==> src/rtl/dram_cmd_sched.sv <==
// Single-bank DRAM command scheduler with an open-page policy.
// Accepts read/write requests, keeps the last activated row open and
// services refresh. It issues ACT/RD/WR/PRE/REF only when the matching
// timing-done levels from the timing controller allow it.
module dram_cmd_sched #(
    parameter int ROW_W = 14,
    parameter int COL_W = 10
) (
    input  logic             CLK,
    input  logic             RST,
    input  logic             req_valid,
    input  logic             req_write,
    input  logic [ROW_W-1:0] req_row,
    input  logic [COL_W-1:0] req_col,
    output logic             req_ready,
    input  logic             tACT_done,
    input  logic             tWR_done,
    input  logic             tRD_done,
    input  logic             tPRE_done,
    input  logic             tREF_done,
    input  logic             tWRITE_done,
    input  logic             tWTR_done,
    input  logic             tRAS_done,
    input  logic             rf_req,
    output logic             cmd_valid,
    output logic [2:0]       cmd,
    output logic [ROW_W-1:0] cmd_row,
    output logic [COL_W-1:0] cmd_col,
    output logic             row_open,
    output logic             busy
);

    localparam logic [2:0] CMD_NOP = 3'd0;
    localparam logic [2:0] CMD_ACT = 3'd1;
    localparam logic [2:0] CMD_RD  = 3'd2;
    localparam logic [2:0] CMD_WR  = 3'd3;
    localparam logic [2:0] CMD_PRE = 3'd4;
    localparam logic [2:0] CMD_REF = 3'd5;

    typedef enum logic [3:0] {
        IDLE      = 4'd0,
        ACT_ISSUE = 4'd1,
        ACT_WAIT  = 4'd2,
        RW_ISSUE  = 4'd3,
        RW_WAIT   = 4'd4,
        PRE_ISSUE = 4'd5,
        PRE_WAIT  = 4'd6,
        REF_ISSUE = 4'd7,
        REF_WAIT  = 4'd8
    } stateT;

    stateT            stateR;
    stateT            nextStateS;

    // Set for exactly the first cycle of every WAIT state, so stale done
    // levels left over from the previous command are not acted upon.
    logic             waitEntryR;
    logic             refPendR;
    logic             rowOpenR;
    logic [ROW_W-1:0] openRowR;

    // Request captured when IDLE commits to serving it.
    logic             lwR;
    logic [ROW_W-1:0] lrowR;
    logic [COL_W-1:0] lcolR;

    logic             cmdValidR;
    logic [2:0]       cmdR;
    logic [ROW_W-1:0] cmdRowR;
    logic [COL_W-1:0] cmdColR;
    logic             reqReadyR;
    logic             busyR;

    logic [2:0]       issueCmdS;
    logic             latchReqS;
    logic             setRefPendS;
    logic             rowHitS;
    logic             rwGateS;
    logic             rwDoneS;

    // Next-state decision and the command (if any) issued this cycle.
    always_comb begin
        nextStateS  = stateR;
        issueCmdS   = CMD_NOP;
        latchReqS   = 1'b0;
        setRefPendS = 1'b0;
        rowHitS     = rowOpenR && (req_row == openRowR);
        rwGateS     = lwR ? (tACT_done && tRD_done) : (tACT_done && tWTR_done);
        rwDoneS     = lwR ? tWRITE_done : tRD_done;
        case (stateR)
            IDLE: begin
                if (rf_req) begin
                    if (rowOpenR) begin
                        nextStateS  = PRE_ISSUE;
                        setRefPendS = 1'b1;
                    end else begin
                        nextStateS  = REF_ISSUE;
                    end
                end else if (req_valid) begin
                    latchReqS = 1'b1;
                    if (rowHitS) begin
                        nextStateS = RW_ISSUE;
                    end else if (rowOpenR) begin
                        nextStateS = PRE_ISSUE;
                    end else begin
                        nextStateS = ACT_ISSUE;
                    end
                end else begin
                    nextStateS = IDLE;
                end
            end
            ACT_ISSUE: begin
                if (tPRE_done && tREF_done) begin
                    issueCmdS  = CMD_ACT;
                    nextStateS = ACT_WAIT;
                end else begin
                    nextStateS = ACT_ISSUE;
                end
            end
            ACT_WAIT: begin
                if (!waitEntryR && tACT_done) begin
                    nextStateS = RW_ISSUE;
                end else begin
                    nextStateS = ACT_WAIT;
                end
            end
            RW_ISSUE: begin
                if (rwGateS) begin
                    issueCmdS  = lwR ? CMD_WR : CMD_RD;
                    nextStateS = RW_WAIT;
                end else begin
                    nextStateS = RW_ISSUE;
                end
            end
            RW_WAIT: begin
                if (!waitEntryR && rwDoneS) begin
                    nextStateS = IDLE;
                end else begin
                    nextStateS = RW_WAIT;
                end
            end
            PRE_ISSUE: begin
                if (tRAS_done && tWR_done && tRD_done) begin
                    issueCmdS  = CMD_PRE;
                    nextStateS = PRE_WAIT;
                end else begin
                    nextStateS = PRE_ISSUE;
                end
            end
            PRE_WAIT: begin
                if (!waitEntryR && tPRE_done) begin
                    nextStateS = refPendR ? REF_ISSUE : ACT_ISSUE;
                end else begin
                    nextStateS = PRE_WAIT;
                end
            end
            REF_ISSUE: begin
                if (tPRE_done) begin
                    issueCmdS  = CMD_REF;
                    nextStateS = REF_WAIT;
                end else begin
                    nextStateS = REF_ISSUE;
                end
            end
            REF_WAIT: begin
                if (!waitEntryR && tREF_done) begin
                    nextStateS = IDLE;
                end else begin
                    nextStateS = REF_WAIT;
                end
            end
            default: begin
                nextStateS = IDLE;
            end
        endcase
    end

    // FSM state register plus the WAIT-entry marker.
    always_ff @(posedge CLK or posedge RST) begin
        if (RST) begin
            stateR     <= IDLE;
            waitEntryR <= 1'b0;
        end else begin
            stateR     <= nextStateS;
            waitEntryR <= (issueCmdS != CMD_NOP);
        end
    end

    // Bank bookkeeping: open row tracking, pending refresh, latched request.
    always_ff @(posedge CLK or posedge RST) begin
        if (RST) begin
            rowOpenR <= 1'b0;
            openRowR <= {ROW_W{1'b0}};
            refPendR <= 1'b0;
            lwR      <= 1'b0;
            lrowR    <= {ROW_W{1'b0}};
            lcolR    <= {COL_W{1'b0}};
        end else begin
            if (issueCmdS == CMD_ACT) begin
                rowOpenR <= 1'b1;
                openRowR <= lrowR;
            end else if (issueCmdS == CMD_PRE) begin
                rowOpenR <= 1'b0;
            end
            if (setRefPendS) begin
                refPendR <= 1'b1;
            end else if (issueCmdS == CMD_REF) begin
                refPendR <= 1'b0;
            end
            if (latchReqS) begin
                lwR   <= req_write;
                lrowR <= req_row;
                lcolR <= req_col;
            end
        end
    end

    // Registered command bus: one-cycle strobes, address fields hold when idle.
    always_ff @(posedge CLK or posedge RST) begin
        if (RST) begin
            cmdValidR <= 1'b0;
            cmdR      <= CMD_NOP;
            cmdRowR   <= {ROW_W{1'b0}};
            cmdColR   <= {COL_W{1'b0}};
            reqReadyR <= 1'b0;
            busyR     <= 1'b0;
        end else begin
            cmdValidR <= (issueCmdS != CMD_NOP);
            cmdR      <= issueCmdS;
            reqReadyR <= (issueCmdS == CMD_RD) || (issueCmdS == CMD_WR);
            busyR     <= (nextStateS != IDLE);
            if (issueCmdS == CMD_ACT) begin
                cmdRowR <= lrowR;
            end
            if ((issueCmdS == CMD_RD) || (issueCmdS == CMD_WR)) begin
                cmdColR <= lcolR;
            end
        end
    end

    assign cmd_valid = cmdValidR;
    assign cmd       = cmdR;
    assign cmd_row   = cmdRowR;
    assign cmd_col   = cmdColR;
    assign req_ready = reqReadyR;
    assign row_open  = rowOpenR;
    assign busy      = busyR;

endmodule

==> config.mk <==
export PLATFORM = asap7
export DESIGN_NAME = dram_cmd_sched
export DESIGN_NICKNAME = d
export VERILOG_FILES = /design/src/rtl/dram_cmd_sched.sv
export SDC_FILE = /design/constraint.sdc
export NUM_CORES = 1
export LEC_CHECK = 0
export BUFFER_PORTS_ARGS = -buffer_cell BUFx2_ASAP7_75t_R
export CAP_MARGIN = 20
export CORE_UTILIZATION = 56
export CORNER = WC
export DETAILED_ROUTE_END_ITERATION = 8
export PLACE_DENSITY = 0.79
export SETUP_SLACK_MARGIN = 15.0
export SLEW_MARGIN = 20
export SYNTH_ARGS = -nofsm -noshare
export SYNTH_HDL_FRONTEND = slang
export SYNTH_SLANG_ARGS = --single-unit
==> constraint.sdc <==
# times in ps, capacitances in fF
create_clock -name CLK -period 580 [get_ports CLK]
set_input_delay 116 -clock CLK [delete_from_list [all_inputs] [get_ports CLK]]
set_output_delay 116 -clock CLK [all_outputs]
set_load 1 [all_outputs]
[Yosys cells after proc, flatten, opt, wreduce, memory -nomap -nowiden]
Index checks and enable logic that the tools add are counted.
Storage, ports and cells
  bits in registers: 61
  bits of input ports: 37
  output and inout port bits: 31
  logic and storage cells: 76
Operators by class
  equal/unequal tests: 14
  mux-type cells: 33
  reductions and logical operators: 17
Operator list (count)
  4-bit case mux with 9 select lines: 1
  3-bit two-way mux: 8
  4-bit by 3-bit equality test with 1-bit output (second input constant): 4
  4-bit two-way mux: 4
  1-bit two-way mux: 15
  14-bit equality test: 1
  3-bit case mux with 4 select lines: 1
  1-bit logical AND: 10
  4-bit by 2-bit equality test with 1-bit output (second input constant): 2
  2-bit two-way mux: 4
  3-bit by 2-bit equality test with 1-bit output (second input constant): 2
  3-bit equality test (second input constant): 2
  4-bit by 1-bit equality test with 1-bit output (second input constant): 1
  4-bit equality test (second input constant): 1
  4-bit logical NOT: 1
  2-bit nonzero test: 2
  4-bit nonzero test: 1
  3-bit by 1-bit equality test with 1-bit output (second input constant): 1
  3-bit nonzero test: 1
  1-bit logical NOT: 1
  1-bit logical OR: 1

[Logic depth before layout (Yosys ltp)]
Gate-level depths: netlist of run 1.
  depth in word-level cells: 7
  mapped depth: 8
  mapped depth without buffers: 6

[Worst setup path after synthesis of run 1]
OpenSTA, ideal clock, no wires.
  kind: input port to flip-flop
  start point: input port req_row[5]
  end point: register busyR (netlist: busy)
  library setup time: 15.0 ps
  data arrival time: 454.3 ps
  data required time: 565.0 ps
  setup slack: 110.7 ps
  cell stages on the path: 6
  buffers on the path: 1
  path through: AO22x1 -> OR5x1 -> OR5x1 -> AO221x1 -> BUFx6f -> OR5x2
On the way
  cells in the longest elaborated chain, start to end: 7
Ends and longest elaborated chain
  from (decl): RTL line 13  | input logic [ROW_W-1:0] req_row,
  14-bit equality test: RTL line 87  | rowHitS = rowOpenR && (req_row == openRowR);
  1-bit logical AND: RTL line 87
  3-bit two-way mux: RTL line 101  | if (rowHitS) begin
  4-bit two-way mux: RTL line 99  | end else if (req_valid) begin
  4-bit two-way mux: RTL line 92  | if (rf_req) begin
  4-bit case mux with 9 select lines: RTL line 90  | case (stateR)
  net nextStateS[2]: RTL line 53  | stateT nextStateS;
  4-bit nonzero test: RTL line 231  | busyR <= (nextStateS != IDLE);
  to (signal assigned): RTL line 231
  to (decl): RTL line 72  | logic busyR;
The timed path passes the listed nets, and every way through them passes these cells.
A chain may end at the register's enable or synchronous reset.

[Final worst setup path of run 1]
  start point: register stateR[1]
  end point: register lcolR[4]
On the way
  cells in the longest elaborated chain, start to end: 2
Ends and longest elaborated chain
  from (decl): RTL line 52  | stateT stateR;
  from (signal assigned): RTL line 184  | stateR <= nextStateS;
  4-bit logical NOT: RTL line 90
  1-bit two-way mux: RTL line 90
  to (signal assigned): RTL line 197  | lcolR <= {COL_W{1'b0}};
  to (signal assigned): RTL line 213  | lcolR <= req_col;
  to (decl): RTL line 65  | logic [COL_W-1:0] lcolR;
Every way passes these cells.

==> results of run 1 <==
## sequential cells by signal (all words and copies together) (netlist names)
| signal | count |
|---|---|
| refPendR | 1 |
| cmd | 3 |
| lcolR | 10 |
| busy | 1 |
| stateR | 4 |
| cmd_valid | 1 |
| lwR | 1 |
| cmd_col | 10 |
| row_open | 1 |
| lrowR | 14 |
| cmd_row | 14 |
## worst register-to-register path, delay by kind of cell (launching register included)
| family | cells | stage delay [ps] |
|---|---|---|
| AO/OA/AOI/OAI | 1 | 38 |
| AND/OR/NAND/NOR | 3 | 187 |
| flip-flops | 1 | 136 |
| buffers and inverters | 2 | 102 |
## where the power goes
group          switching [mW]  internal (mW)  total (mW)  leakage, nW
Combinational          0.0764          0.104       0.181          284
Sequential             0.0347          0.162       0.197          156
Clock                  0.0385         0.0279      0.0665         25.2
Total                   0.150          0.294       0.444          465
## logic make-up (layout without fill, tap and decap cells)
group           count (synthesis)  after routing  share of synthesized area [%]
compound gates                 67             67                           16.3
xor+xnor                       11             11                           4.11
buf+inv                        62            134                           7.58
flops                          60             60                           52.1
other cells                     1             60                          0.100
simple gates                   93             93                           19.8
## metal layers
metal  GRT usage, %  vias up  wire [um]
M7                0        -          0
M6                0        0          0
M5             3.37        0         39
M4             4.05       45         86
M3             15.9      172        366
M2             18.0     1588        271
M1                -     1142          -
## per-stage QoR
step	std cells	cell area (um2)	utilization, %
floorplan	353	46.3	-
global placement	473	52.2	68.6
detailed placement	473	52.2	68.6
CTS	489	53.9	70.9
global route	489	53.9	70.9
finish	489	53.9	70.9
## worst max path at each step
stage / slack [ps] / endpoint / from / depth (start not counted)
after floorplan: 111 / busy$_DFF_PP0_ / req_row[5] / 6
after global placement: 95 / busy$_DFF_PP0_ / req_row[5] / 6
after detailed placement: 92 / busy$_DFF_PP0_ / req_row[5] / 6
after CTS: 102 / lcolR[4]$_DFFE_PP0P_ / stateR[1]$_DFF_PP0_ / 6
after global routing: 74 / lcolR[1]$_DFFE_PP0P_ / stateR[1]$_DFF_PP0_ / 6
final: 92 / lcolR[4]$_DFFE_PP0P_ / stateR[1]$_DFF_PP0_ / 6
## cell usage in the layout, fill, tap and decap left out, types with 4 or more instances in the layout
cell / instances
OA21x2: 50
AND3x1: 7
OR3x1: 5
NAND2x1: 55
BUFx2: 79
OR4x1: 4
AO21x1: 4
DFFASRHQNx1: 60
INVx1: 44
XNOR2x2: 9
AND4x1: 6
TIEHIx1: 60
AND2x2: 5
## cell type report
class                      count  area, um2
clock buffer                  11       1.06
tie                           60       2.62
multi-input combinational    171       17.6
timing repair buffer          72       5.28
sequential                    60       22.7
fill                         422       22.1
tap                           64       1.87
clock inverter                 5      0.700
inverter                      46       2.06
==> metrics.csv, run 1 <==
stage;metric;value;unit
status;outcome;finished, final reports clean;
synth;Seq/Total Area, Yosys;52.1;%
synth;leading area contributor after synthesis;DFFASRHQNx1;
placement;Final Wtd Congestion;0.580;
min_path;hold worst-path end;lcolR[3]$_DFFE_PP0P_;
placement;Post-Place Worst Slack;91.7;ps
synth;most instantiated cells after synthesis;DFFASRHQNx1, NAND2x1, OA21x2;
critical_path;Reg-to-Reg Start;stateR[1]$_DFF_PP0_;
finish;fin nets;457;
synth;Netlist cell types;31;
synth;Syn. warnings;1;
synth;Synth top area share;52.1;%
global_route;vias in the first global route;2903;
critical_path;Crit Path Class;reg2reg;
floorplan;initial cell density of the core;57.4;%
critical_path;Worst EP required;646;ps
route;wire per inst;1.56;um
global_route;Overflow after GRT;0;
floorplan;CORE AREA;76.0;um2
cts;CTS Sinks;60;
floorplan;Die ar.;117;um2
power_and_ir_drop;worst vdd ir;2.04;mV
sta;Final setup viols;0;
cts;Clock transition at path regs;60;ps
critical_path;Crit Path Max Fanout;38;
cts;Clock Path Buffers;2;
floorplan;Die W;10.8;um
synth;Mapped Cells;294;
power_and_ir_drop;Leakage;465;nW
min_path;worst hold stages;2;
critical_path;critical-path cell list;AND4x1 -> INVx2 -> OR3x1 -> BUFx3 -> NAND2x1 -> OA21x2;
synth;synthesized area per cell;0.149;um2
power_and_ir_drop;Cell Pwr Density;8240;nW/um2
critical_path;Top delay family on crit path;simple AND/OR/NAND/NOR gates;
sta;final hold vios;0;
cts;cts-stage hold buffer count;0;
critical_path;worst r2r path cells;6;
route;routed wire length;763;um
sta;Slew @ Worst Pin;230;ps
finish;share of cells above drive strength 1;37.2;%
critical_path;Worst R2R End;lcolR[4]$_DFFE_PP0P_;
route;drt via density;6.03;
route;DRC violations left;0;
global_route;Total GRT Usage;8.35;%
cts;post-CTS setup buffers;0;
synth;prevailing post-synth register cell;DFFASRHQNx1;
cts;post-cts resize count;0;
synth;asr flop ratio synth;100;%
cts;Inserted Clock Buffers;9;
floorplan;Die H;10.8;um
sta;RSZ-0062 raised after global routing;no;
sta;f_max;2.05;GHz
critical_path;data arrival time of the worst path;554;ps
global_route;first-pass GRT wire length;1.29;mm
synth;Synth Register Bits;60;
synth;Mapped Area;43.7;um2
sta;minimum clock period;488;ps
power_and_ir_drop;Pwr Total;0.444;mW
cts;Worst-Skew Late Latency;97;ps
sta;worst hold margin;41.4;ps
cts;root buffer cell;BUFx2;
sta;Final WS setup;91.9;ps
floorplan;Top Ports;68;
global_route;largest net degree at the start of global routing;53;
synth;top-count cell post-synth;DFFASRHQNx1;
cts;H-tree levels;3;
critical_path;critical path buffer and inverter count;2;
sta;Final period util;84.2;%
critical_path;Largest stage delay, worst path;136;ps
finish;Area Overhead vs Synth;23.4;%
placement;HPWL Detailed;587;um
sta;Setup TNS;0;ps
min_path;Hold Path Class;in2reg;
route;Final ANT Viol Nets;0;
flow_run;MaxCap Viol Count;0;
sta;Slew Viols, Final;0;
finish;antenna fix cells;0;
placement;IO buf count;67;
cts;CTS tree;built;
critical_path;CP endpoint kind;register;
critical_path;FF-to-FF setup slack;92;ps
critical_path;CP Launch Type;register;
critical_path;crit path max-delay cell type;DFFASRHQNx1;
floorplan;cell row count;32;
min_path;Hold Path Origin;req_col[3];
sta;slew margin rel.;28.2;%
route;DR pass1 iterations;3;
sta;Worst Skew;12.2;ps
route;total number of vias;2947;
synth;top post-synthesis cells by area;DFFASRHQNx1, OA21x2, NAND2x1;
route;drt initial violations;51;
No activity file was read; power rests on OpenSTA's default activity.
==> inputs of run 2 (changes only) <==
- clock period: 580 -> 486 ps (I/O delays scaled with it)
==> run 2 against run 1 <==
  * Clock power rose by 12%
  * Sequential power rose by 18%
  * Combinational power rose by 23%
  * Routed wire length rose by 2.2%
  * Final cell count rose by 1.0%
  * Design area rose by 0.43%
  * Clock-buffer cell count fell by 1
  * Critical path depth fell by 1
  * Global-route usage barely moved
  * Core utilization rose by 0.31 points
==> metrics.csv, run 2 (synthesis gave the netlist of run 1 again) <==
stage;metric;value;unit;change
status;outcome;finished, final reports clean;;
cts;post-cts resize count;0;;unchanged
cts;Worst-Skew Late Latency;96;ps;about the same
sta;Setup TNS;0;ps;unchanged
floorplan;initial cell density of the core;57.4;%;unchanged
placement;HPWL Detailed;587;um;+0.10%
route;routed wire length;780;um;+2.2%
placement;IO buf count;67;;unchanged
floorplan;Top Ports;68;;unchanged
finish;fin nets;462;;+1.1%
sta;Final setup viols;0;;unchanged
finish;most common cell after layout, fill and taps aside;BUFx2;;
finish;Fill cells;425;;+0.71%
cts;post-CTS setup buffers;0;;unchanged
cts;Clock transition at path regs;60;ps;about the same
sta;Final period util;93.4;%;+9.3 points
critical_path;CP endpoint kind;register;;
critical_path;Crit Path Class;reg2reg;;
power_and_ir_drop;Cell Pwr Density;9770;nW/um2;+19%
power_and_ir_drop;Switching Share;34.1;%;+0.40 points
sta;RSZ-0062 raised after global routing;no;;
sta;f_max;2.20;GHz;+7.5%
critical_path;Largest stage delay, worst path;111;ps;-24 ps
floorplan;cell row count;32;;unchanged
power_and_ir_drop;internal power;0.348;mW;+18%
critical_path;CP most frequent cell;OR5x1;;
cts;CTS tree;built;;
power_and_ir_drop;Pwr Total;0.529;mW;+19%
sta;Slew @ Worst Pin;137;ps;-92.9 ps
floorplan;Die W;10.8;um;unchanged
sta;slew margin rel.;57.3;%;+29 points
critical_path;Top delay family on crit path;simple AND/OR/NAND/NOR gates;;
finish;Multi-input gate area;17.6;um2;unchanged
power_and_ir_drop;combinational power share;42.1;%;+1.4 points
route;total number of vias;3019;;+2.4%
route;DR pass1 iterations;4;;+1
critical_path;critical-path cell list;AO22x1 -> OR5x1 -> OR5x1 -> AO221x1 -> OR5x2;;
critical_path;critical path buffer and inverter count;0;;-2
finish;share of cells above drive strength 1;37.9;%;+0.73 points
route;DRC violations left;0;;unchanged
global_route;vias in the first global route;2859;;-1.5%
sta;worst hold margin;22.1;ps;-19.3 ps
global_route;Total GRT Usage;8.35;%;about the same
min_path;Hold Path Class;in2reg;;
finish;Area Overhead vs Synth;24.0;%;
finish;Reg area;22.7;um2;unchanged
floorplan;Die ar.;117;um2;unchanged
power_and_ir_drop;part of the power in registers;43.9;%;-0.4 points
critical_path;CP Launch Type;register;;
power_and_ir_drop;Sw Pwr;0.180;mW;+21%
cts;CTS Sinks;60;;unchanged
critical_path;data arrival time of the worst path;541;ps;-13 ps
global_route;largest net degree at the start of global routing;45;;-15%
flow_run;MaxCap Viol Count;0;;unchanged
cts;cts-stage hold buffer count;0;;unchanged
sta;final hold vios;0;;unchanged
sta;Slew Viols, Final;0;;unchanged
finish;antenna fix cells;0;;unchanged
placement;Final Wtd Congestion;0.574;;-0.98%
route;Final ANT Viol Nets;0;;unchanged
cts;Clock Path Buffers;2;;unchanged
route;drt initial violations;75;;+47%
critical_path;Worst EP required;573;ps;-73 ps
sta;minimum clock period;454;ps;-33.9 ps
power_and_ir_drop;worst vdd ir;2.62;mV;+29%
cts;H-tree levels;3;;unchanged
power_and_ir_drop;Clk pwr share;14.0;%;-1.0 points
route;drt via density;6.11;;+1.4%
critical_path;Crit Path Max Fanout;3;;-92%
global_route;Overflow after GRT;0;;unchanged
floorplan;CORE AREA;76.0;um2;unchanged
cts;Inserted Clock Buffers;9;;unchanged
critical_path;crit path max-delay cell type;DFFASRHQNx1;;
power_and_ir_drop;Leakage;476;nW;+2.4%
sta;Worst Skew;11.2;ps;-0.996 ps
route;wire per inst;1.58;um;+1.2%
global_route;first-pass GRT wire length;1.28;mm;-1.1%
floorplan;Die H;10.8;um;unchanged
finish;commonest cells after routing, fill and taps aside;BUFx2, DFFASRHQNx1, TIEHIx1;;
cts;root buffer cell;BUFx2;;
## run 2: changes by cell type in the layout (fill, tap and decap cells not counted)
cell	previous run	this run
INVx5	3	2
BUFx5	0	1
INVx4	0	2
INVx6	0	1
CKINVDCx5p33	1	0
BUFx10	2	1
BUFx6f	0	2
BUFx3	2	3
BUFx2	79	80
## run 2: worst paths after layout
check | cells past startpoint | to | slack [ps] | start
max in group asynchronous | 3 | cmd_row[3]$_DFFE_PP0P_ | 319 | RST
min in group asynchronous | 2 | refPendR$_DFFE_PP0P_ | 23 | RST
worst min register to register | 1 | row_open$_DFFE_PP0P_ | 90 | row_open$_DFFE_PP0P_
worst min-delay path | 2 | lcolR[2]$_DFFE_PP0P_ | 22 | req_col[2]
worst max register to register | 5 | busy$_DFF_PP0_ | 32 | cmd_row[5]$_DFFE_PP0P_
worst max-delay path | 5 | busy$_DFF_PP0_ | 32 | cmd_row[5]$_DFFE_PP0P_
## run 2: cell type report
type / count / share of cell area [%]
multi-input cells: 171 / 32.5
inverters: 46 / 3.80
clock buffers: 10 / 1.59
well taps: 64 / 3.45
repair buffers: 77 / 10.8
tie cells: 60 / 4.85
flip-flops and latches: 60 / 42.0
clock inverters: 6 / 1.05
## run 2: metrics by stage
| stage | std cells | worst slack [ps] | utilization [%] | cell area (um2) |
|---|---|---|---|---|
| floorplan | 353 | 27.2 | - | 46.3 |
| global placement | 474 | 19.9 | 68.9 | 52.4 |
| detailed placement | 474 | 18.8 | 68.9 | 52.4 |
| CTS | 490 | 29.7 | 70.8 | 53.8 |
| global route | 494 | 23.3 | 71.2 | 54.2 |
| finish | 494 | 31.9 | 71.2 | 54.2 |
## run 2: worst register-to-register path: stages (launching register included)
cell and delay [ps]:
DFFASRHQNx1 111, AO22x1 49, OR5x1 82, OR5x1 74, AO221x1 49, OR5x2 82
## run 2: layer usage
| metal | global-route usage [%] | wire length (um) |
|---|---|---|
| M3 | 15.8 | 371 |
| M6 | 0 | 0 |
| M5 | 3.51 | 38 |
| M2 | 18.5 | 283 |
| M4 | 3.58 | 87 |
| M7 | 0 | 0 |
## run 2: power by group through the flow
stage	registers [mW]	logic (mW)	clock network, mW
global placement	0.237	0.216	0
global route	0.236	0.235	0.0786
CTS	0.234	0.219	0.0749
finish	0.232	0.223	0.0742
detailed placement	0.237	0.219	0
floorplan	0.232	0.178	0
